`config.mk`:
```
export PLATFORM = ihp-sg13g2
export DESIGN_NAME = timer_irq_ctrl_flat
export DESIGN_NICKNAME = d
export VERILOG_FILES = /design/src/rtl/timer_irq_pkg.sv /design/src/rtl/timer_irq_ctrl_if.sv /design/src/rtl/timer_irq_arb.sv /design/src/rtl/timer_irq_ctrl.sv /design/src/flat_wrapper.sv
export SDC_FILE = /design/constraint.sdc
export NUM_CORES = 1
export LEC_CHECK = 0
export ABC_CLOCK_PERIOD_IN_PS = 1000
export BUFFER_PORTS_ARGS = -buffer_cell sg13g2_buf_2
export CORE_AREA = 22 22 85 88
export DETAILED_ROUTE_END_ITERATION = 10
export DIE_AREA = 0 0 107 110
export PLACE_DENSITY = 0.83
export SETUP_SLACK_MARGIN = 0.1
export SKIP_CTS_REPAIR_TIMING = 1
export SLEW_MARGIN = 10
export SYNTH_ARGS = -nofsm -noshare
export SYNTH_HDL_FRONTEND = slang
export SYNTH_SLANG_ARGS = --single-unit
```
`constraint.sdc`:
```
create_clock -name pclk -period 1 [get_ports pclk]
set_input_delay 0.1 -clock pclk [delete_from_list [all_inputs] [get_ports pclk]]
set_output_delay 0.1 -clock pclk [all_outputs]
set_load 0.02 [all_outputs]
```
`src/rtl/timer_irq_pkg.sv`:
```
// Shared definitions for the timer interrupt controller: register map, FSM states,
// channel count and id width.
package timer_irq_pkg;

  localparam int NCH_DEFAULT = 4;
  localparam int ID_W        = 2;

  localparam logic [7:0] ADDR_IPR = 8'h00;
  localparam logic [7:0] ADDR_IMR = 8'h01;
  localparam logic [7:0] ADDR_ISR = 8'h02;
  localparam logic [7:0] ADDR_ICR = 8'h03;
  localparam logic [7:0] ADDR_EOI = 8'h04;

  typedef enum logic [1:0] {
    ST_IDLE    = 2'd0,
    ST_REQ     = 2'd1,
    ST_SERVICE = 2'd2
  } state_e;

  // The register map is contiguous from 0x00 up to EOI.
  function automatic logic addr_mapped(input logic [7:0] addr);
    return (addr <= ADDR_EOI);
  endfunction

endpackage

```
`src/rtl/timer_irq_ctrl_if.sv`:
```
// APB slave bus bundle for the timer interrupt controller (8-bit address/data).
interface timer_irq_ctrl_if;
  logic       psel;
  logic       penable;
  logic       pwrite;
  logic [7:0] paddr;
  logic [7:0] pwdata;
  logic [7:0] prdata;
  logic       pready;
  logic       pslverr;

  modport master (
    output psel, penable, pwrite, paddr, pwdata,
    input  prdata, pready, pslverr
  );

  modport slave (
    input  psel, penable, pwrite, paddr, pwdata,
    output prdata, pready, pslverr
  );
endinterface

```
`src/rtl/timer_irq_arb.sv`:
```
// Combinational winner select over the enabled pending channels.
// Fixed priority (channel 0 highest) by default; TIMER_IRQ_RR_EN selects round-robin.
module timer_irq_arb
  import timer_irq_pkg::*;
#(
  parameter int NCH = NCH_DEFAULT
) (
  input  logic [NCH-1:0]  req,
`ifdef TIMER_IRQ_RR_EN
  input  logic [ID_W-1:0] last_id,
`endif
  output logic            valid,
  output logic [ID_W-1:0] id
);

`ifdef TIMER_IRQ_RR_EN
  logic [ID_W-1:0] idx;

  // Search starts one past the last grant; the id width wraps modulo NCH.
  always_comb begin
    // NOTE: every output gets a default first, so no path leaves it unassigned
    // and no latch is inferred.
    valid = 1'b0;
    id    = '0;
    idx   = '0;
    for (int k = 1; k <= NCH; k++) begin
      idx = last_id + ID_W'(k);
      if (!valid && req[idx]) begin
        valid = 1'b1;
        id    = idx;
      end
    end
  end
`else
  // Scan from the top down so the lowest requesting channel is the last write.
  always_comb begin
    valid = 1'b0;
    id    = '0;
    for (int i = NCH - 1; i >= 0; i--) begin
      if (req[i]) begin
        valid = 1'b1;
        id    = ID_W'(i);
      end
    end
  end
`endif

endmodule

```
`src/rtl/timer_irq_ctrl.sv`:
```
// Timer interrupt controller: edge-detected pending bits, mask/enable, single-level
// IDLE/REQ/SERVICE handshake with EOI. Define TIMER_IRQ_RR_EN for round-robin arbitration.
module timer_irq_ctrl
  import timer_irq_pkg::*;
#(
  parameter int NCH = NCH_DEFAULT
) (
  input  logic            pclk,
  input  logic            presetn,
  timer_irq_ctrl_if.slave apb,
  input  logic [NCH-1:0]  tmr_ovf,
  input  logic [NCH-1:0]  tmr_udf,
  output logic            irq,
  output logic [ID_W-1:0] irq_id,
  input  logic            irq_ack
);

  state_e          state_q, state_d;
  logic [NCH-1:0]  ipr_q, ipr_d;
  logic [NCH-1:0]  imr_q, imr_d;
  logic [NCH-1:0]  flag_q, flag_d;
  logic            icr_en_q, icr_en_d;
  logic            edge_arm_q;
  logic [ID_W-1:0] irq_id_q, irq_id_d;
  logic [NCH-1:0]  evt, w1c_mask, ack_clr;
  logic            access, wr_en, eoi_wr;
  logic            arb_valid;
  logic [ID_W-1:0] arb_id;

  assign access = apb.psel & apb.penable;
  assign wr_en  = access & apb.pwrite;
  assign eoi_wr = wr_en & (apb.paddr == ADDR_EOI);

  // The first clock after reset only loads the edge register, so flags already
  // high at release never count as an edge.
  assign flag_d = tmr_ovf | tmr_udf;
  assign evt    = edge_arm_q ? (flag_d & ~flag_q) : '0;

`ifdef TIMER_IRQ_RR_EN
  logic [ID_W-1:0] last_q, last_d;
`endif

  timer_irq_arb #(.NCH(NCH)) u_arb (
    .req     (ipr_q & imr_q),
`ifdef TIMER_IRQ_RR_EN
    .last_id (last_q),
`endif
    .valid   (arb_valid),
    .id      (arb_id)
  );

  // Register writes; a new event wins over a same-cycle W1C or ack clear.
  always_comb begin
    w1c_mask = '0;
    imr_d    = imr_q;
    icr_en_d = icr_en_q;
    if (wr_en) begin
      case (apb.paddr)
        ADDR_IPR: w1c_mask = apb.pwdata[NCH-1:0];
        ADDR_IMR: imr_d    = apb.pwdata[NCH-1:0];
        ADDR_ICR: icr_en_d = apb.pwdata[0];
        default:  ;
      endcase
    end
    ipr_d = (ipr_q & ~w1c_mask & ~ack_clr) | evt;
  end

  always_comb begin
    state_d  = state_q;
    irq_id_d = irq_id_q;
    ack_clr  = '0;
`ifdef TIMER_IRQ_RR_EN
    last_d   = last_q;
`endif
    case (state_q)
      ST_IDLE: begin
        if (icr_en_q && arb_valid) begin
          state_d  = ST_REQ;
          irq_id_d = arb_id;
        end
      end
      ST_REQ: begin
        if (irq_ack) begin
          state_d           = ST_SERVICE;
          ack_clr[irq_id_q] = 1'b1;
`ifdef TIMER_IRQ_RR_EN
          last_d            = irq_id_q;
`endif
        end else if (!ipr_q[irq_id_q] || !imr_q[irq_id_q] || !icr_en_q) begin
          state_d = ST_IDLE;
        end
      end
      ST_SERVICE: begin
        if (eoi_wr) state_d = ST_IDLE;
      end
      default: state_d = ST_IDLE;
    endcase
  end

  always_ff @(posedge pclk or negedge presetn) begin
    if (!presetn) begin
      state_q    <= ST_IDLE;
      ipr_q      <= '0;
      imr_q      <= '0;
      icr_en_q   <= 1'b0;
      irq_id_q   <= '0;
      flag_q     <= '0;
      edge_arm_q <= 1'b0;
    end else begin
      // NOTE: non-blocking assignments, so every flop samples pre-edge values
      // regardless of statement order.
      state_q    <= state_d;
      ipr_q      <= ipr_d;
      imr_q      <= imr_d;
      icr_en_q   <= icr_en_d;
      irq_id_q   <= irq_id_d;
      flag_q     <= flag_d;
      edge_arm_q <= 1'b1;
    end
  end

`ifdef TIMER_IRQ_RR_EN
  // Starting at NCH-1 makes channel 0 the first candidate after reset.
  always_ff @(posedge pclk or negedge presetn) begin
    if (!presetn) last_q <= ID_W'(NCH - 1);
    else          last_q <= last_d;
  end
`endif

  always_comb begin
    apb.prdata = '0;
    if (access) begin
      case (apb.paddr)
        ADDR_IPR: apb.prdata = 8'(ipr_q);
        ADDR_IMR: apb.prdata = 8'(imr_q);
        ADDR_ISR: apb.prdata = {state_q == ST_SERVICE, 5'b0, irq_id_q};
        ADDR_ICR: apb.prdata = {7'b0, icr_en_q};
        default:  apb.prdata = '0;
      endcase
    end
  end

  assign apb.pready  = 1'b1;
  assign apb.pslverr = access & ~addr_mapped(apb.paddr);

  assign irq    = (state_q == ST_REQ);
  assign irq_id = irq_id_q;

endmodule

```
`src/flat_wrapper.sv`:
```
// flat-port wrapper written by rule: the top's interface ports become plain ports
module timer_irq_ctrl_flat import timer_irq_pkg::*;
#(
  parameter int NCH = NCH_DEFAULT
)
  (pclk, presetn, tmr_ovf, tmr_udf, irq, irq_id, irq_ack, apb_psel, apb_penable, apb_pwrite, apb_paddr, apb_pwdata, apb_prdata, apb_pready, apb_pslverr);
  timer_irq_ctrl_if apb_i ();
  input  logic pclk;
  input  logic presetn;
  input  logic [NCH-1:0] tmr_ovf;
  input  logic [NCH-1:0] tmr_udf;
  output logic irq;
  output logic [ID_W-1:0] irq_id;
  input  logic irq_ack;
  input wire logic [$bits(apb_i.psel)-1:0] apb_psel;
  input wire logic [$bits(apb_i.penable)-1:0] apb_penable;
  input wire logic [$bits(apb_i.pwrite)-1:0] apb_pwrite;
  input wire logic [$bits(apb_i.paddr)-1:0] apb_paddr;
  input wire logic [$bits(apb_i.pwdata)-1:0] apb_pwdata;
  output wire logic [$bits(apb_i.prdata)-1:0] apb_prdata;
  output wire logic [$bits(apb_i.pready)-1:0] apb_pready;
  output wire logic [$bits(apb_i.pslverr)-1:0] apb_pslverr;
  assign apb_i.psel = apb_psel;
  assign apb_i.penable = apb_penable;
  assign apb_i.pwrite = apb_pwrite;
  assign apb_i.paddr = apb_paddr;
  assign apb_i.pwdata = apb_pwdata;
  assign apb_prdata = apb_i.prdata;
  assign apb_pready = apb_i.pready;
  assign apb_pslverr = apb_i.pslverr;
  timer_irq_ctrl #(.NCH(NCH)) u_core (.pclk(pclk), .presetn(presetn), .apb(apb_i), .tmr_ovf(tmr_ovf), .tmr_udf(tmr_udf), .irq(irq), .irq_id(irq_id), .irq_ack(irq_ack));
endmodule
```
==> flow_summary_export.csv, run 1 <==
group,metric,value,unit
route,routed_wl,4460,µm
sta,fin_crit_sh,0.927,
route,firstDrtPassIters,4,
grt,grt_max_degree,9,
sta,min_period,927,ps
clock_network,htreeDepth,2,
power,peakVddDrop,4.35,mV
yosys,avgSynthCellArea,17.7,µm²
route,drtIter0Drc,76,
route,dr_wl_metal4,187,µm
yosys,synth-seq-area-share,0.470,
floorplan,num_tap_cells,0,
clock_network,clock_latency,190,ps
sta,fin_hold_ws,97.7,ps
setup_path,worstPathCellList,"buf_8 -> nor4_2 -> nand4_1 -> buf_2 -> nor4_2 -> buf_2",
placed_design,dp_hpwl,3390,µm
yosys,synth_xor_area_frac,0,
power,p_total,1.35,mW
power,power.share.combinational,0.095,
setup_path,slowest_stage,"nor4_2",
sta,hold_viol,0,
setup_path,endpoint_kind,"primary output",
power,switchingPower,231,µW
grt,grt-ovfl-total,0,
power,seq_power_share,0.709,
yosys,synth_compound_area_frac,0.0937,
sta,setup_viol,0,
finish,diodes,0,
yosys,synth_comb_area_leader,"simple AND/OR/NAND/NOR gates",
placed_design,place_inst,147,
placed_design,portBuffers,34,
sta,drv_fanout,0,
finish,instances_no_fill,160,
setup_path,startpoint_type,"input pin",
floorplan,start_util,0.465,
placed_design,gp_congestion,0.504,
sta,slew_headroom,0.906,
setup_path,critPathRequiredTime,900,ps
yosys,netlist-cell-type-count,26,
clock_network,clk_path_buf_depth,2,
setup_path,criticalPathCategory,"in -> out",
setup_path,cp.arrival,830,ps
clock_network,tritoncts,"built",
setup_path,critPathMaxFanout,4,
grt,grt_pass1_vias,978,
route,wl_metal3,1640,µm
clock_network,cts_inserted_buffers,5,
floorplan,die_y,110,µm
run_status,run_status,"finished clean",
sta,rsz0062_at_grt,"true",
sta,fmax,1080,MHz
power,p_int,1.12,mW
clock_network,cts_sinks,18,
power,power.static_leakage,116,nW
floorplan,core-area,4040,µm²
floorplan,rows,17,
route,avgRoutedWirePerCell,27.9,µm
grt,antenna_found_initial,0,
yosys,ys_ff_latch,18,
clock_network,path_clk_slew,50,ps
finish,final_cell_mix,"41 x buf_2, 12 x o21ai_1, 12 x buf_1, 12 x dfrbpq_1, 8 x nand2_1",
grt,grt_pass1_wl,6490,µm
power,p_clk_frac,0.196,
route,wl_metal2,2620,µm
finish,layout-area-overhead-vs-synth,28.4,%
sta,drv_slew,0,
yosys,syn_area,1880,µm²
hold_path,min_path_type,"in -> reg",
finish,layout-drive-gt1-share,0.369,
floorplan,fp.dieW,107,µm
flow_run,maxCapViolations,0,
sta,clock_skew,14.1,ps
power,swShare,0.171,
route,drc_errors,0,
yosys,synth_warnings,1,
yosys,synth_simple_gate_area_share,0.269,
finish,design.final.nets,190,
sta,tightestPinTransition,237,ps
clock_network,cts_root_buf,"buf_2",
floorplan,ios,43,
yosys,synth_ff_type,"dfrbpq_1",
yosys,syn_inst,106,
power,power_density,561,nW/µm²
route,ant_nets,0,
floorplan,die-area,11800,µm²
grt,gr-usage-all-layers,0.0525,
route,viasPerCell,6.19,
finish,final_common_cell,"buf_2",
setup_path,cp_slowest_stage_delay,150,ps
yosys,synth.area.mux_share,0.108,
route,via_count,990,
==> worst paths after layout <==
path / cells past startpoint / start / end / slack (ps)
worst min register to register: 2 / u_core.flag_q[2]$_DFF_PN0_ / u_core.ipr_q[2]$_DFF_PN0_ / 300
worst max-delay path: 6 / apb_paddr[4] / apb_prdata[7] / 70
worst max register to register: 4 / u_core.state_q[1]$_DFFE_PN0P_ / u_core.ipr_q[1]$_DFF_PN0_ / 110
min in group asynchronous: 1 / presetn / u_core.ipr_q[3]$_DFF_PN0_ / 120
worst min-delay path: 2 / tmr_udf[2] / u_core.flag_q[2]$_DFF_PN0_ / 100
max in group asynchronous: 2 / presetn / u_core.irq_id[1]$_DFFE_PN0P_ / 580
==> cells in the mapped netlist (all sizes together), types with 2 or more instances <==
library cell	count	area share
nand2	8	0.031
nand4	3	0.017
a21oi	5	0.024
buf	6	0.041
dfrbpq	18	0.47
nor2b	3	0.014
nor4	4	0.035
nor2	5	0.021
o21ai	12	0.058
nor3	3	0.014
and4	5	0.040
or2	5	0.024
nand3b	7	0.047
a22oi	2	0.012
inv	4	0.012
mux2	7	0.068
mux4	2	0.041
nand2b	3	0.014
==> registers in the layout, indices dropped and copies added, names as in the netlist <==
signal	cells
u_core.edge_arm_q	1
u_core.flag_q	4
u_core.icr_en_q	1
u_core.imr_q	4
u_core.ipr_q	4
u_core.irq_id	2
u_core.state_q	2
==> through the flow <==
step / setup slack [ps] / util / instance area [µm²] / TNS, ps
floorplan: 129 / - / 1910 / 0
global placement: 31.0 / 0.549 / 2220 / 0
detailed placement: -19.6 / 0.549 / 2220 / -24.3
CTS: -6.45 / 0.563 / 2280 / -6.45
global route: 1.93 / 0.597 / 2410 / 0
finish: 72.9 / 0.597 / 2410 / 0
==> routing by layer <==
layer,GRT usage,part of all wire
Metal5,0,0.0043
Metal4,0.000817,0.042
Metal3,0.0748,0.37
Metal2,0.142,0.59
==> worst max-delay path: cells and delay by family <==
| kind | cells | cell delay (ps) |
|---|---|---|
| and+or+nand+nor | 3 | 390 |
| buffers and inverters | 3 | 340 |
==> cells by family (layout without fill, tap and decap cells) <==
| kind of cell | Yosys count | after routing |
|---|---|---|
| other | 2 | 5 |
| buffers and inverters | 10 | 61 |
| and+or+nand+nor | 48 | 48 |
| DFF | 18 | 18 |
| muxes | 9 | 9 |
| AOI/OAI and AO/OA | 19 | 19 |
==> final cells by class <==
type / count / area [µm²]
tie: 5 / 36.3
sequential: 18 / 893
multi-input combinational: 76 / 922
fill: 222 / 1630
clock inverter: 2 / 10.9
timing repair buffer: 50 / 483
inverter: 4 / 21.8
clock buffer: 5 / 45.4
==> power groups by stage <==
| stage | Combinational [mW] | Sequential (mW) | Clock [mW] |
|---|---|---|---|
| floorplan | 0.0582 | 0.970 | 0 |
| global placement | 0.108 | 0.971 | 0 |
| detailed placement | 0.113 | 0.972 | 0 |
| CTS | 0.113 | 0.957 | 0.270 |
| global route | 0.140 | 0.958 | 0.300 |
| finish | 0.128 | 0.959 | 0.266 |
Note: power is estimated with default switching activity, not from simulation.
==> run 2, diff against run 1 <==
--- a/config.mk
+++ b/config.mk
@@ -7,10 +7,12 @@
 export LEC_CHECK = 0
 export ABC_CLOCK_PERIOD_IN_PS = 1000
 export BUFFER_PORTS_ARGS = -buffer_cell sg13g2_buf_2
+export CAP_MARGIN = 25
 export CORE_AREA = 22 22 85 88
 export DETAILED_ROUTE_END_ITERATION = 10
 export DIE_AREA = 0 0 107 110
 export PLACE_DENSITY = 0.83
+export RECOVER_POWER = 50
 export SETUP_SLACK_MARGIN = 0.1
 export SKIP_CTS_REPAIR_TIMING = 1
 export SLEW_MARGIN = 10
==> flow_summary_export.csv, run 2 (same netlist as run 1, synthesis figures left out) <==
group,metric,value,unit
floorplan,num_tap_cells,0,
floorplan,die-area,11800,µm²
floorplan,fp.dieW,107,µm
sta,finalSetupTns,0,ps
setup_path,critPathRequiredTime,900,ps
grt,grt_pass1_vias,978,
power,p_int,1.12,mW
clock_network,cts_inserted_buffers,5,
clock_network,htreeDepth,2,
finish,layout-area-overhead-vs-synth,28.3,%
clock_network,clk_path_buf_depth,2,
finish,design.final.nets,190,
floorplan,ios,43,
sta,min_period,927,ps
hold_path,holdPathEnd,"u_core.flag_q[2]$_DFF_PN0_",
sta,rsz0062_at_grt,"true",
finish,diodes,0,
floorplan,rows,17,
flow_run,maxCapViolations,0,
hold_path,holdPathStages,2,
finish,reg.largest.list,"u_core.flag_q: 4 flops, u_core.imr_q: 4 flops, u_core.ipr_q: 4 flops",
route,routed_wl,4460,µm
hold_path,min_path_type,"in -> reg",
grt,antenna_found_initial,0,
setup_path,endpoint_kind,"primary output",
sta,fin_crit_sh,0.927,
clock_network,clock_latency,190,ps
floorplan,core-area,4040,µm²
sta,drv_fanout,0,
power,power.share.combinational,0.094,
placed_design,gp_congestion,0.504,
setup_path,timing.rr.end,"u_core.ipr_q[1]$_DFF_PN0_",
power,power.static_leakage,116,nW
sta,hold_viol,0,
grt,grt-ovfl-total,0,
hold_path,hp-start,"tmr_udf[2]",
clock_network,cts_sinks,18,
route,drtIter0Drc,76,
finish,layout-drive-gt1-share,0.363,
setup_path,critPathMaxFanout,4,
route,drc_errors,0,
clock_network,cts_root_buf,"buf_2",
route,via_count,990,
setup_path,startpoint_type,"input pin",
finish,final_common_cell,"buf_2",
clock_network,path_clk_slew,50,ps
sta,drv_slew,0,
route,ant_nets,0,
setup_path,crit-reg2reg-launch,"u_core.state_q[1]$_DFFE_PN0P_",
grt,grt_max_degree,9,
sta,setup_viol,0,
route,wl_metal2,2610,µm
power,switchingPower,231,µW
power,p_total,1.35,mW
sta,clock_skew,14.1,ps
floorplan,start_util,0.465,
grt,gr-usage-all-layers,0.0525,
setup_path,criticalPathCategory,"in -> out",
placed_design,dp_hpwl,3390,µm
setup_path,cp.arrival,830,ps
power,p_clk_frac,0.196,
run_status,run_status,"finished clean",
floorplan,die_y,110,µm
route,viasPerCell,6.19,
placed_design,portBuffers,34,
power,peakVddDrop,4.35,mV
route,firstDrtPassIters,4,
setup_path,worst_r2r_path_depth,4,
sta,fmax,1080,MHz
route,dr_wl_metal4,187,µm
route,dr.max_layer_used,"Metal5",
route,wl_metal3,1640,µm
power,power_density,561,nW/µm²
power,swShare,0.171,
sta,slew_headroom,0.905,
power,seq_power_share,0.709,
finish,final_cell_mix,"40 x buf_2, 13 x buf_1, 12 x o21ai_1, 12 x dfrbpq_1, 8 x nand2_1",
sta,tightestPinTransition,237,ps
clock_network,tritoncts,"built",
grt,grt_pass1_wl,6490,µm
route,avgRoutedWirePerCell,27.9,µm
setup_path,reg2reg_slack,110,ps
[run 2: cell count changes in the layout (fill, tap and decap cells not counted)]
cell / before / now
buf_1: 12 / 13
buf_2: 41 / 40
[run 2: cell type report]
type,count,area [µm²]
Clock buffer,5,45.4
Multi-Input combinational cell,76,922
Timing Repair Buffer,50,481
Tie cell,5,36.3
Clock inverter,2,10.9
Sequential cell,18,893
Fill cell,223,1630
Inverter,4,21.8
[run 2: per-stage QoR]
| stage | cells | hold WS, ps | util | setup WS [ps] | area (µm²) |
|---|---|---|---|---|---|
| 2_1_floorplan | 109 | 197 | - | 129 | 1910 |
| 3_3_place_gp | 147 | 284 | 0.549 | 31.0 | 2220 |
| 3_5_place_dp | 147 | 287 | 0.549 | -19.6 | 2220 |
| 4_1_cts | 154 | 93.1 | 0.563 | -6.45 | 2280 |
| 5_1_grt | 160 | 81.2 | 0.596 | 1.93 | 2410 |
| 6_report | 160 | 97.7 | 0.596 | 72.9 | 2410 |
[run 2: power by group through the flow]
stage                     logic, mW  clock network (mW)  registers, mW
after floorplan              0.0582                   0          0.970
after CTS                     0.113               0.270          0.957
after global routing          0.140               0.300          0.958
final                         0.128               0.266          0.959
after global placement        0.108                   0          0.971
after detailed placement      0.113                   0          0.972
[run 2: routing by layer]
metal   track usage  vias up
Metal1            -      500
Metal5            0        -
Metal3       0.0748       52
Metal4     0.000817        2
Metal2        0.142      436
[run 2: critical path: stages]
cell	delay, ps
buf_8	60
nor4_2	150
nand4_1	150
buf_2	150
nor4_2	90
buf_2	130
[run 2: worst max-delay path by stage]
stage | from | cells after the start | to
6_report | apb_paddr[4] | 6 | apb_prdata[7]
5_1_grt | apb_paddr[4] | 6 | apb_prdata[7]
4_1_cts | apb_paddr[7] | 6 | apb_prdata[2]
3_5_place_dp | apb_paddr[7] | 5 | u_core.icr_en_q$_DFFE_PN0P_
3_3_place_gp | apb_paddr[7] | 5 | u_core.icr_en_q$_DFFE_PN0P_
2_1_floorplan | apb_paddr[5] | 4 | u_core.imr_q[0]$_DFFE_PN0P_
==> run 3, diff against run 2 <==
--- a/config.mk
+++ b/config.mk
@@ -5,7 +5,7 @@
 export SDC_FILE = /design/constraint.sdc
 export NUM_CORES = 1
 export LEC_CHECK = 0
-export ABC_CLOCK_PERIOD_IN_PS = 1000
+export ABC_CLOCK_PERIOD_IN_PS = 1200
 export BUFFER_PORTS_ARGS = -buffer_cell sg13g2_buf_2
 export CAP_MARGIN = 25
 export CORE_AREA = 22 22 85 88
==> constraint.sdc (replaced) <==
create_clock -name pclk -period 1.2 [get_ports pclk]
set_input_delay 0.12 -clock pclk [delete_from_list [all_inputs] [get_ports pclk]]
set_output_delay 0.12 -clock pclk [all_outputs]
set_load 0.02 [all_outputs]
==> flow_summary_export.csv, run 3 (same netlist as run 1, synthesis figures left out) <==
group,metric,value,unit
sta,fin_crit_sh,0.833,
route,drc_errors,0,
clock_network,cts_sinks,18,
route,viasPerCell,5.87,
route,wl_metal3,1580,µm
sta,hold_viol,0,
grt,grt_max_degree,9,
placed_design,portBuffers,34,
sta,clock_skew,7.68,ps
floorplan,num_tap_cells,0,
floorplan,rows,17,
hold_path,holdPathStages,2,
route,wl_metal2,2410,µm
setup_path,cp_slowest_stage_delay,160,ps
clock_network,cts_root_buf,"buf_2",
setup_path,critPathMaxFanout,4,
finish,layout-drive-gt1-share,0.289,
grt,gr-usage-all-layers,0.0520,
sta,fmax,1000,MHz
clock_network,htreeDepth,2,
flow_run,maxCapViolations,0,
sta,drv_fanout,0,
placed_design,dp_hpwl,3330,µm
grt,grt_pass1_wl,6240,µm
setup_path,crit_start,"apb_paddr[7]",
setup_path,startpoint_type,"input pin",
sta,rsz0062_at_grt,"false",
sta,tightestPinTransition,290,ps
setup_path,worst_r2r_path_depth,4,
setup_path,worst-path-buf-inv,3,
run_status,run_status,"finished clean",
placed_design,gp_congestion,0.505,
finish,final_common_cell,"buf_2",
sta,fin_hold_ws,114,ps
clock_network,cts_inserted_buffers,5,
route,routed_wl,4070,µm
finish,design.final.nets,179,
sta,drv_slew,0,
clock_network,tritoncts,"built",
route,dr_wl_metal4,86,µm
route,firstDrtPassIters,4,
grt,grt_pass1_vias,898,
clock_network,clk_path_buf_depth,2,
clock_network,clock_latency,190,ps
clock_network,path_clk_slew,50,ps
sta,finalSetupTns,0,ps
setup_path,worstSetupPathDepth,6,
floorplan,fp.dieW,107,µm
finish,reg.largest.list,"u_core.flag_q: 4 flops, u_core.imr_q: 4 flops, u_core.ipr_q: 4 flops",
finish,design_area,2220,µm²
setup_path,slowest_stage,"nor4_2",
setup_path,critPathRequiredTime,1080,ps
finish,fin_util,0.551,
hold_path,min_path_type,"in -> reg",
power,power_density,497,nW/µm²
power,power.static_leakage,125,nW
finish,fill_cells,224,
setup_path,cp_common_cell,"buf_2",
route,drtIter0Drc,87,
grt,grt-ovfl-total,0,
floorplan,ios,43,
route,via_count,874,
route,avgRoutedWirePerCell,27.3,µm
finish,instances_no_fill,149,
setup_path,crit-reg2reg-launch,"u_core.state_q[0]$_DFFE_PN0P_",
finish,diodes,0,
finish,register_area,882,µm²
route,ant_nets,0,
finish,multi_input_area,884,µm²
placed_design,place_inst,140,
placed_design,dpl_cell_area,2150,µm²
setup_path,cp.arrival,880,ps
finish,final_cell_mix,"39 x buf_2, 18 x dfrbpq_1, 12 x o21ai_1",
floorplan,core-area,4040,µm²
hold_path,holdPathEnd,"u_core.flag_q[3]$_DFF_PN0_",
power,peakVddDrop,4.74,mV
floorplan,die-area,11800,µm²
grt,antenna_found_initial,0,
floorplan,die_y,110,µm
finish,layout-area-overhead-vs-synth,18.5,%
setup_path,criticalPathCategory,"in -> out",
sta,slew_headroom,0.884,
setup_path,timing.rr.end,"u_core.ipr_q[3]$_DFF_PN0_",
setup_path,reg2reg_slack,330,ps
hold_path,hp-start,"tmr_udf[3]",
setup_path,endpoint_kind,"primary output",
setup_path,worstPathCellList,"buf_2 -> nor4_2 -> nand4_1 -> buf_2 -> nor4_1 -> buf_2",
setup_path,path_delay_family,"simple AND/OR/NAND/NOR gates",
floorplan,start_util,0.465,
sta,setup_viol,0,
sta,min_period,999,ps
## run 3: cell types whose count changed in the layout (fill, tap and decap cells not counted), moves of 2 or more
cell	before	now
nor3_2	2	0
nor3_1	1	3
buf_1	13	5
dfrbpq_1	12	18
nor2b_1	1	3
dfrbpq_2	6	0
nor2b_2	2	0
## run 3: worst register-to-register path, stage by stage, from the launching register on
cell and delay, ps:
dfrbpq_1 220, nor2b_1 160, nand3_1 160, o21ai_1 140
o21ai_1 80
## run 3: how the worst max path moves through the flow
stage                             endpoint  slack (ps)
6_report                     apb_prdata[7]         200
5_1_grt                      apb_prdata[7]         150
4_1_cts                      apb_prdata[7]         160
3_5_place_dp   u_core.imr_q[3]$_DFFE_PN0P_         130
3_3_place_gp   u_core.imr_q[1]$_DFFE_PN0P_         150
2_1_floorplan                apb_prdata[7]         250
## run 3: final cells by class
type | count | share of cell area
Clock buffer | 5 | 0.0204
Sequential cell | 18 | 0.396
Timing Repair Buffer | 39 | 0.155
Multi-Input combinational cell | 76 | 0.397
Tie cell | 5 | 0.0163
Inverter | 4 | 0.00979
Clock inverter | 2 | 0.00489
## run 3: metrics by stage
step | total power, mW | setup WS [ps]
2_1_floorplan | 0.857 | 254
3_3_place_gp | 0.896 | 148
3_5_place_dp | 0.900 | 135
4_1_cts | 1.11 | 159
5_1_grt | 1.15 | 145
6_report | 1.11 | 201
## run 3: power breakdown
part / switching [mW] / internal [mW]
clock: 0.128 / 0.0876
combinational: 0.0494 / 0.0423
sequential: 0.00539 / 0.793
total: 0.182 / 0.923
## run 3: routing by layer
metal / part of all wire / vias up / GRT usage
Metal5: 0 / - / 0
Metal1: - / 475 / -
Metal4: 0.021 / 0 / 0
Metal3: 0.39 / 20 / 0.0736
Metal2: 0.59 / 379 / 0.142
